[src/rtl/sysread.sv]
// Console read syscall unit: stalls the processor while it reads one char
// or one signed decimal integer from the console byte stream.
module sysread (
    input  logic        i_clk,
    input  logic        i_rst_n,
    input  logic        i_sys,
    input  logic [31:0] i_num,
    input  logic        i_run,
    output logic        o_run,
    input  logic [7:0]  i_rx_data,
    input  logic        i_rx_valid,
    output logic        o_rx_ready,
    output logic [31:0] o_res,
    output logic        o_res_we
);

    typedef enum logic [2:0] {
        StIdle,
        StRchar,
        StRintSkip,
        StRintDig,
        StDone
    } state_e;

    state_e      state_q, state_d;
    logic [31:0] acc_q, acc_d;
    logic        neg_q, neg_d;
    logic [31:0] res_q, res_d;
    logic        run_q, run_d;

    logic        accept;
    logic        is_digit;
    logic [31:0] digit;

    assign o_rx_ready = (state_q == StRchar) || (state_q == StRintSkip) ||
                        (state_q == StRintDig);
    assign o_res_we   = (state_q == StDone);
    assign o_run      = run_q;
    assign o_res      = res_q;

    assign accept   = i_rx_valid && o_rx_ready;
    assign is_digit = (i_rx_data >= 8'h30) && (i_rx_data <= 8'h39);
    // Low nibble of an ASCII digit is its value.
    assign digit    = {28'b0, i_rx_data[3:0]};

    always_comb begin
        state_d = state_q;
        acc_d   = acc_q;
        neg_d   = neg_q;
        res_d   = res_q;
        run_d   = 1'b0;
        case (state_q)
            StIdle: begin
                run_d = i_run;
                if (i_sys && (i_num == 32'd5)) begin
                    state_d = StRchar;
                    run_d   = 1'b0;
                end else if (i_sys && (i_num == 32'd4)) begin
                    state_d = StRintSkip;
                    run_d   = 1'b0;
                    acc_d   = 32'd0;
                    neg_d   = 1'b0;
                end
            end
            StRchar: begin
                if (accept) begin
                    res_d   = {24'b0, i_rx_data};
                    state_d = StDone;
                end
            end
            StRintSkip: begin
                if (accept) begin
                    case (i_rx_data)
                        8'h20, 8'h09, 8'h0A, 8'h0D: ;
                        8'h2D: begin
                            neg_d   = 1'b1;
                            state_d = StRintDig;
                        end
                        default: begin
                            if (is_digit) begin
                                acc_d   = digit;
                                state_d = StRintDig;
                            end else begin
                                res_d   = 32'd0;
                                state_d = StDone;
                            end
                        end
                    endcase
                end
            end
            StRintDig: begin
                if (accept) begin
                    if (is_digit) begin
                        acc_d = acc_q * 32'd10 + digit;
                    end else begin
                        res_d   = neg_q ? (32'd0 - acc_q) : acc_q;
                        state_d = StDone;
                    end
                end
            end
            StDone: begin
                run_d   = i_run;
                state_d = StIdle;
            end
            default: state_d = StIdle;
        endcase
    end

    always_ff @(posedge i_clk or negedge i_rst_n) begin
        if (!i_rst_n) begin
            state_q <= StIdle;
            acc_q   <= 32'd0;
            neg_q   <= 1'b0;
            res_q   <= 32'd0;
            run_q   <= 1'b0;
        end else begin
            state_q <= state_d;
            acc_q   <= acc_d;
            neg_q   <= neg_d;
            res_q   <= res_d;
            run_q   <= run_d;
        end
    end

endmodule

[config.mk]
export PLATFORM = asap7
export DESIGN_NAME = sysread
export DESIGN_NICKNAME = d
export VERILOG_FILES = /design/src/rtl/sysread.sv
export SDC_FILE = /design/constraint.sdc
export NUM_CORES = 1
export LEC_CHECK = 0
export BUFFER_PORTS_ARGS = -buffer_cell BUFx2_ASAP7_75t_R
export CAP_MARGIN = 30
export CORE_UTILIZATION = 51
export CORNER = BC
export CTS_BUF_LIST = BUFx4_ASAP7_75t_R BUFx8_ASAP7_75t_R BUFx16f_ASAP7_75t_R
export CTS_CLUSTER_DIAMETER = 50
export DETAILED_ROUTE_END_ITERATION = 6
export HOLD_SLACK_MARGIN = 2.0
export PLACE_DENSITY_LB_ADDON = 0.12
export SYNTH_ARGS = -nofsm -noshare
export SYNTH_HDL_FRONTEND = slang
export SYNTH_SLANG_ARGS = --single-unit
[constraint.sdc]
# times in ps, capacitances in fF
create_clock -name i_clk -period 550 [get_ports i_clk]
set_clock_uncertainty 10 [all_clocks]
set_input_delay 27.5 -clock i_clk [delete_from_list [all_inputs] [get_ports i_clk]]
set_output_delay 27.5 -clock i_clk [all_outputs]
set_load 1 [all_outputs]
==> impl_metrics.ini, run 1 <==
[status]
status = completed

[detailed_routing]
wl_m4_um = 175
vias = 9562
wl_m2_mm = 1.05
drt.antenna.violating_nets = 0
drc = 0
firstDrtPassIters = 4
via_per_inst = 7.77
drt-initial-drc-count = 221
wl_per_cell_um = 2.22
m3WireLength_mm = 1.42
drt-total-wl_mm = 2.73

[placed_design]
dp_hpwl_mm = 2.12
globalplace.congestion = 0.558
pre_cts_ws_ps = 83.8
portBuffers = 79
dpl.cell_count = 1201

[setup_path]
path_max_fanout = 8
critical_path_arrival_ps = 495
critPathRequiredTime_ps = 574
r2r_start = acc_q[1]
worstSetupPathType = flip-flop to flip-flop
setup.worst_path.start_class = flip-flop
end_kind = flip-flop
worstSetupStartpoint = acc_q[1]

[clock_network]
cts_buffer_depth = 2
clock-root-buffer = BUFx4
cts.htree.levels = 3
cts_tree = done
cts_buffers = 9
clock_latency_ps = 48
clkSlewWorstSetupHoldPaths_ps = 17
numClockSinks = 69

[global_routing]
grt_pass1_wl_mm = 4.31
overflow = 0
grt_pass1_vias = 8572
grt_max_degree = 41
grt_usage_pct = 10.8

[synthesis]
syn_area_per_cell_um2 = 0.123
ys_types = 42
yosysTopAreaCellShare_pct = 21.4
syn_inst = 990
synth_top_cell_by_area = DFFASRHQNx1
synthTopCellsByArea = DFFASRHQNx1 (21%), XNOR2x2 (11%), AO21x1 (5.3%)
ys_ff_latch = 69
seq_area_frac_synth_pct = 21.4
yosysWarnings = 1
syn_area_um2 = 122

[floorplan]
core-area_um2 = 238
initial_core_util_pct = 51.4
die-area_um2 = 306
die_h_um = 17.5
die_w_um = 17.5
ioPinCount = 80
num_rows = 57

[final_layout]
layout_common_cells = INVx1 (94), BUFx2 (93), XNOR2x2 (87), AO21x1 (74)
synthToLayoutAreaGrowth_pct = 9.20
antenna_cells = 0
finalNonFillerCells = 1231
drive_above_1_share_pct = 37.0
final_nets = 1160
mostFrequentLayoutCell = INVx1

[hold_path]
worstHoldStart = i_rx_data[1]
hold_class = input pin to flip-flop

[sta]
slew_headroom_pct = 51.3
tightestPinTransition_ps = 156
setup_tns_ps = 0
slew_viol_final = 0
holdWs_ps = 4.80
rsz0062_at_grt = no
fin_crit_sh_pct = 85.7
setup_viol = 0
fin_ws_ps = 78.5
post-route-min-period_ps = 472
hold_viol_final = 0
max_freq_mhz = 2120

[power_and_ir_drop]
p_leak_nw = 92.9
max-vdd-ir-drop_v = 0.00106
powerDensity_nw_per_um2 = 2090

[flow_run]
maxCapViolCount = 0
-- worst paths after layout --
check,to,depth (start not counted),slack (ps)
worst max register to register,acc_q[29],14,78
worst min register to register,o_res[20],1,28
min in group asynchronous,o_res[1],5,13
worst max-delay path,acc_q[29],14,78
max in group asynchronous,acc_q[6],5,470
worst min-delay path,acc_q[1],3,5
-- power by group --
part	total, mW	leakage (nW)	switching [mW]	internal, mW
sequential	0.125	7.71	0.0000697	0.125
combinational	0.0240	84.0	0.0138	0.0101
clock	0.130	1.22	0.0733	0.0569
total	0.280	92.9	0.0873	0.192
-- through the flow --
step	total power, mW	utilization (%)	cell area [um^2]
floorplan	0.138	-	125
global placement	0.150	54.8	130
detailed placement	0.151	55.0	131
CTS	0.281	56.1	133
global route	0.289	56.1	133
finish	0.280	56.1	133
-- Yosys cell counts, drive strengths merged --
master,instances
AO21,74
AO22,16
AOI211,4
MAJ,15
NOR2,43
AOI22,5
OR5,5
OA22,2
XNOR2,89
AO221,17
DFFASRHQN,69
AOI221,5
AND4,31
AOI21,17
FA,3
NOR3,3
OR3,41
AO31,1
OAI21,27
BUF,68
XOR2,38
AND5,12
AO32,16
AND2,60
NAND3,4
OAI22,29
AND3,66
OA21,34
TIEHI,1
OR2,29
OR4,11
INV,96
OA33,1
NAND2,45
OA211,11
OA31,2
-- cells by family (layout without fill, tap and decap cells) --
kind of cell             Yosys count  after routing  synth area share (%)
AND/OR/NAND/NOR                  350            350                  26.8
AO/OA/AOI/OAI                    261            261                  25.0
buffers and inverters            164            223                  7.91
XOR/XNOR                         127            127                  16.7
other                              1             69                0.0358
flip-flops                        69             69                  21.4
adder cells (fa/ha/maj)           18             18                  2.11
-- sequential cells by signal, indices dropped and copies added, names as in the netlist --
| name | count |
|---|---|
| o_res | 32 |
| o_run | 1 |
| neg_q | 1 |
| acc_q | 32 |
| state_q | 3 |
-- worst max-delay path, cell delays in order, from the launching register on --
cell	delay (ps)
DFFASRHQNx1	69
XNOR2x2	38
OR3x1	25
FAx1	26
AO32x1	26
AO22x2	19
XNOR2x2	27
OR4x1	29
AOI21x1	22
AND5x2	35
AND5x2	35
AND5x2	37
AND3x1	20
XNOR2x2	26
OAI22x1	10
-- routing by layer --
layer	GRT usage (%)	part of all wire (%)	up-vias
M1	-	-	3649
M2	25.4	38	5327
M3	22.9	52	500
M4	1.47	6.4	86
M5	2.51	2.9	0
M6	0	0	0
M7	0	0	-
-- what timing repair did --
action,CTS,global route
resized for setup,0,0
hold endpoints to repair,38,1
setup buffers,0,0
hold buffers,13,1
-- final cells by class --
cell class	count	area, um^2
fillers	1334	104
multi-input cells	756	86.3
flip-flops and latches	69	26.2
repair buffers	111	8.76
inverters	96	4.23
well taps	114	3.32
tie cells	69	3.02
clock buffers	11	1.20
clock inverters	5	0.423
Power figures use the tool's default switching activity.
==> inputs of run 2 (changes only) <==
--- a/config.mk
+++ b/config.mk
@@ -5,6 +5,7 @@
 export SDC_FILE = /design/constraint.sdc
 export NUM_CORES = 1
 export LEC_CHECK = 0
+export ABC_AREA = 1
 export BUFFER_PORTS_ARGS = -buffer_cell BUFx2_ASAP7_75t_R
 export CAP_MARGIN = 30
 export CORE_UTILIZATION = 51
==> run 2 against run 1 <==
First-iteration DRC count fell by 61%. Area after synthesis up 8.6%. Count of clock-buffer cells in the layout stayed put. Power increased by 150%. Non-clock buffer count shrank 16. Critical path type unchanged. Largest cell class unchanged. Highest routed layer unchanged.
==> impl_metrics.ini, run 2 <==
[clock_network]
cts_buffer_depth = 2
cts_buffers = 9
post_cts_resized = 0
clkSlewWorstSetupHoldPaths_ps = 17
clock_latency_ps = 48
cts_tree = done
numClockSinks = 69
cts.htree.levels = 3
clock-root-buffer = BUFx4

[placed_design]
dp_hpwl_mm = 2.31
globalplace.congestion = 0.591
pre_cts_ws_ps = 139
portBuffers = 79
dpl.cell_count = 1369

[final_layout]
mostFrequentLayoutCell = INVx1
antenna_cells = 0
synthToLayoutAreaGrowth_pct = 8.12
layout_common_cells = INVx1 (188), NOR2x1 (155), NAND2x1 (154), XOR2x2 (95), BUFx2 (93)
final_nets = 1324
drive_above_1_share_pct = 25.1
finalNonFillerCells = 1399
regArea_um2 = 26.2
multi_input_area_um2 = 93.6
utilization_pct = 56.0
nFillCells = 1491

[synthesis]
synth_top_cell_by_area = DFFASRHQNx1
yosysTopAreaCellShare_pct = 19.7
yosysWarnings = 1
ys_ff_latch = 69
synth_compound_area_share_pct = 21.8
synthTopCellsByArea = DFFASRHQNx1 (20%), XOR2x2 (11%), NOR2x1 (10%)
synth-xor-area-share_pct = 14.8
ys_top_cells_by_count = INVx1 (188), NOR2x1 (155), NAND2x1 (154), XOR2x2 (95), OAI21x1 (77)
syn_area_per_cell_um2 = 0.116
seq_area_frac_synth_pct = 19.7
syn_inst = 1144
synth_comb_area_leader = simple AND/OR/NAND/NOR gates
syn_area_um2 = 133
synth_fa_ha_area_share_pct = 0.758
synthArstFlopShare_pct = 100
synth_ff_type = DFFASRHQNx1
synthSimpleGateAreaFrac_pct = 33.1
ys_types = 40
yosysMostFrequentCell = INVx1

[sta]
fin_crit_sh_pct = 76.3
rsz0062_at_grt = no
hold_viol_final = 0
setup_tns_ps = 0
slew_viol_final = 0
slew_headroom_pct = 48.3
max_freq_mhz = 2380
fin_ws_ps = 130
post-route-min-period_ps = 420
tightestPinTransition_ps = 165
setup_viol = 0

[setup_path]
crit_chain = NOR2x1, FAx1, INVx1, NAND2x1, NOR2x1, INVx1, NOR2x1, NAND2x1, NOR2x1, OAI21x1, NAND2x1, NOR2x1, NAND2x1, NOR2x1, AND2x2, AOI21x1, OAI21x1
end_kind = flip-flop
path_max_fanout = 11
critPathRequiredTime_ps = 575
critical_path_arrival_ps = 444
worstSetupPathType = flip-flop to flip-flop
path_common_cell = NOR2x1
slowest_stage = DFFASRHQNx1
setup.worst_path.start_class = flip-flop
critPathMaxStageDelay_ps = 75
worst-path-buf-inv = 2
critPathTopFamily = simple AND/OR/NAND/NOR gates

[detailed_routing]
via_per_inst = 6.80
wl_per_cell_um = 1.93
wl_m2_mm = 1.20
drc = 0
drt.antenna.violating_nets = 0
m3WireLength_mm = 1.25
vias = 9514
drt-total-wl_mm = 2.69
drt-initial-drc-count = 87
wl_m4_um = 222
firstDrtPassIters = 4

[power_and_ir_drop]
powerDensity_nw_per_um2 = 4840
p_leak_nw = 84.3
max-vdd-ir-drop_v = 0.00468
report.power.total_mw = 0.694

[floorplan]
ioPinCount = 80
core-area_um2 = 256
initial_core_util_pct = 51.8
num_rows = 59
die_w_um = 18.1
die-area_um2 = 329
die_h_um = 18.1

[flow_run]
maxCapViolCount = 0

[global_routing]
grt_pass1_vias = 8633
grt_pass1_wl_mm = 4.27
grt_max_degree = 38
grt_usage_pct = 10.0
overflow = 0

[hold_path]
hold_class = input pin to flip-flop

[status]
status = completed
## run 2: cell types whose count changed after synthesis, sizes merged, moves of 25 or more
cell	before	now
NOR2	43	168
NAND2	45	166
INV	96	196
XNOR2	89	21
XOR2	38	101
OAI21	27	77
AND3	66	20
AOI21	17	61
OR3	41	3
AO21	74	41
BUF	68	42
AND2	60	35
## run 2: per-stage QoR
stage | area [um^2] | hold WS [ps]
after floorplan | 136 | 0.597
after global placement | 141 | 29.5
after detailed placement | 141 | 29.4
after CTS | 144 | 5.07
after global routing | 144 | 6.05
final | 144 | 7.93
## run 2: layer usage
metal	share of wire, %	GRT usage, %	vias up
M6	0	0	0
M7	0	0	-
M3	46	19.5	398
M2	44	27.0	5266
M5	1.0	1.25	0
M4	8.2	1.24	30
M1	-	-	3820
## run 2: power breakdown
| part | total [mW] | internal, mW | switching, mW |
|---|---|---|---|
| combinational | 0.390 | 0.169 | 0.221 |
| sequential | 0.172 | 0.143 | 0.0298 |
| clock | 0.131 | 0.0604 | 0.0710 |
| total | 0.694 | 0.372 | 0.322 |
## run 2: worst reg2reg max path: cells and delay by family, from the launching register on
family | cells | stage delay (ps)
AND/OR/NAND/NOR | 11 | 175
AO/OA/AOI/OAI | 3 | 29
adder cells (fa/ha/maj) | 1 | 74
buffers and inverters | 2 | 45
flip-flops | 1 | 75
## run 2: worst paths after layout
check                           startpoint   endpoint  slack, ps  cells after the start
worst max-delay path             acc_q[27]  acc_q[31]        130                     17
worst min-delay path            i_rx_valid      neg_q          8                      4
worst max register to register   acc_q[27]  acc_q[31]        130                     17
worst min register to register   o_res[31]  o_res[31]         29                      1
max in group asynchronous          i_rst_n  acc_q[31]        438                      5
min in group asynchronous          i_rst_n  o_res[21]         14                      4
## run 2: kinds of logic after synthesis
family,Yosys count
and+or+nand+nor,456
AOI/OAI and AO/OA,252
buffers and inverters,238
xor gates and xnor gates,122
DFF,69
adders and majority gates,6
other,1
## run 2: what timing repair did
item                                   CTS  global route
endpoints found under the hold margin   44             0
setup buffers                            0             0
hold buffers                            14             0
## run 2: layout make-up
class,instances,share of cell area [%]
Clock inverter,5,0.284
Inverter,196,6.06
Tap cell,118,2.40
Multi-Input combinational cell,836,65.2
Tie cell,69,2.10
Timing Repair Buffer,95,4.85
Clock buffer,11,0.884
Sequential cell,69,18.2
==> inputs of run 3 (changes only) <==
--- a/config.mk
+++ b/config.mk
@@ -5,7 +5,7 @@
 export SDC_FILE = /design/constraint.sdc
 export NUM_CORES = 1
 export LEC_CHECK = 0
-export ABC_AREA = 1
+export ABC_AREA = 0
 export BUFFER_PORTS_ARGS = -buffer_cell BUFx2_ASAP7_75t_R
 export CAP_MARGIN = 30
 export CORE_UTILIZATION = 51
==> constraint.sdc (replaced) <==
# times in ps, capacitances in fF
create_clock -name i_clk -period 350 [get_ports i_clk]
set_clock_uncertainty 10 [all_clocks]
set_input_delay 17.5 -clock i_clk [delete_from_list [all_inputs] [get_ports i_clk]]
set_output_delay 17.5 -clock i_clk [all_outputs]
set_load 1 [all_outputs]
==> run 3 against run 2 <==
The run now ends with setup timing unresolved. Fmax rose by 5.1%. Power decreased by 34%. Via count grew 9.6%. Clock power grew 70%. Worst setup slack got worse by 180 ps. Sequential share of layout area is 1.1 points lower. Core utilization rose by 8.1 points. First-iteration DRC count grew to 2.7 times the previous value.
==> impl_metrics.ini, run 3 (synthesis gave the netlist of run 1 again) <==
[final_layout]
synthToLayoutAreaGrowth_pct = 24.7
mostFrequentLayoutCell = BUFx3
finalNonFillerCells = 1424
design_area_um2 = 152
multi_input_area_um2 = 86.4
final_nets = 1353
nFillCells = 1340
antenna_cells = 0
layout_common_cells = BUFx3 (174), BUFx2 (105), INVx1 (94), XNOR2x2 (87), AO21x1 (74)
drive_above_1_share_pct = 46.5
regArea_um2 = 26.2

[detailed_routing]
drt.antenna.violating_nets = 0
drc = 0
wl_per_cell_um = 2.05
firstDrtPassIters = 4
drt-initial-drc-count = 232
drt-total-wl_mm = 2.92
vias = 10431
via_per_inst = 7.33

[floorplan]
die_w_um = 17.5
die-area_um2 = 306
num_rows = 57
ioPinCount = 80
die_h_um = 17.5
core-area_um2 = 238
initial_core_util_pct = 51.4

[setup_path]
path_max_fanout = 4
critPathRequiredTime_ps = 375
end_kind = flip-flop
setup.worst_path.start_class = flip-flop
worstSetupPathType = flip-flop to flip-flop
critical_path_arrival_ps = 425

[clock_network]
cts_buffers = 9
clock-root-buffer = BUFx4
cts_tree = done
clock_latency_ps = 49
numClockSinks = 69
clkSlewWorstSetupHoldPaths_ps = 21
cts.htree.levels = 3
cts_buffer_depth = 2

[power_and_ir_drop]
p_leak_nw = 120
p_clk_share_pct = 48.4
powerDensity_nw_per_um2 = 3020
report.power.total_mw = 0.460
switching_power_mw = 0.165
p_sw_share_pct = 35.8
power_frac_comb_pct = 9.0
max-vdd-ir-drop_v = 0.00248
p_int_mw = 0.295
seqPwrFrac_pct = 42.6

[placed_design]
portBuffers = 79
place_area_um2 = 148
dp_hpwl_mm = 2.36
globalplace.congestion = 0.612
dpl.cell_count = 1379

[sta]
fin_crit_sh_pct = 114
slew_headroom_pct = 66.0
post-route-min-period_ps = 399
fin_ws_ps = -49.3
rsz0062_at_grt = yes
setup_tns_ps = -528
tightestPinTransition_ps = 109
hold_viol_final = 0
slew_viol_final = 0
setup_viol = 17
max_freq_mhz = 2500

[hold_path]
hold_class = input pin to flip-flop

[global_routing]
grt_usage_pct = 11.6
grt_pass1_wl_mm = 4.60
overflow = 0
grt_pass1_vias = 9559
grt_max_degree = 39

[status]
violations = setup timing
status = finished with violations

[flow_run]
maxCapViolCount = 0
==> run 3: cell type report <==
class / count / area share, %
Tap cell: 114 / 2.18
Clock inverter: 7 / 1.07
Sequential cell: 69 / 17.2
Timing Repair Buffer: 304 / 17.5
Multi-Input combinational cell: 756 / 56.7
Tie cell: 69 / 1.98
Inverter: 96 / 2.77
Clock buffer: 9 / 0.603
==> run 3: metal layers <==
layer | GRT usage (%) | routed length [um]
M7 | 0 | 0
M6 | 0 | 0
M5 | 2.73 | 88
M4 | 1.67 | 226
M3 | 25.0 | 1530
M2 | 26.6 | 1080
==> run 3: path summary, 6_finish.rpt <==
| path | startpoint | endpoint | slack, ps | depth (start not counted) |
|---|---|---|---|---|
| max | acc_q[3] | acc_q[29] | -49 | 14 |
| max reg2reg | acc_q[3] | acc_q[29] | -49 | 14 |
| min | i_rx_data[3] | o_res[3] | 9 | 4 |
| max in group asynchronous | i_rst_n | acc_q[10] | 283 | 5 |
| min reg2reg | o_res[13] | o_res[13] | 29 | 1 |
| min in group asynchronous | i_rst_n | o_res[1] | 13 | 6 |
==> run 3: stage by stage <==
step / hold WS, ps / setup WS, ps / utilization [%]
6_report: 8.64 / -49.3 / 64.1
5_1_grt: 6.43 / -59.3 / 64.1
4_1_cts: 5.56 / -47.9 / 64.0
3_5_place_dp: 28.5 / -48.0 / 62.1
3_3_place_gp: 28.4 / -46.1 / 61.9
2_1_floorplan: -9.40 / -81.0 / -
==> run 3: power groups by stage <==
stage / logic [mW] / registers (mW) / clock network, mW
detailed placement: 0.0349 / 0.203 / 0
global placement: 0.0328 / 0.203 / 0
global route: 0.0433 / 0.196 / 0.235
CTS: 0.0407 / 0.196 / 0.225
finish: 0.0412 / 0.196 / 0.223
floorplan: 0.0134 / 0.203 / 0
==> run 3: worst max-delay path: stages (launching register included) <==
cell and delay, ps:
DFFASRHQNx1 47, XNOR2x2 29, OR3x1 22, FAx1 23, AO32x1 22, AO22x2 19, XNOR2x2 26, OR4x1 28
AOI21x1 16, AND5x2 30, AND5x2 27, AND5x2 28, AND3x1 20, XNOR2x2 26, OAI22x1 10
==> run 3: timing repair <==
item / 4_1_cts / 5_1_grt
setup buffers: 2 / 1
pin swaps: 2 / 7
endpoints found under the hold margin: 46 / 0
gates resized for setup: 0 / 5
setup endpoints to repair: 17 / 19
hold buffers: 26 / 0
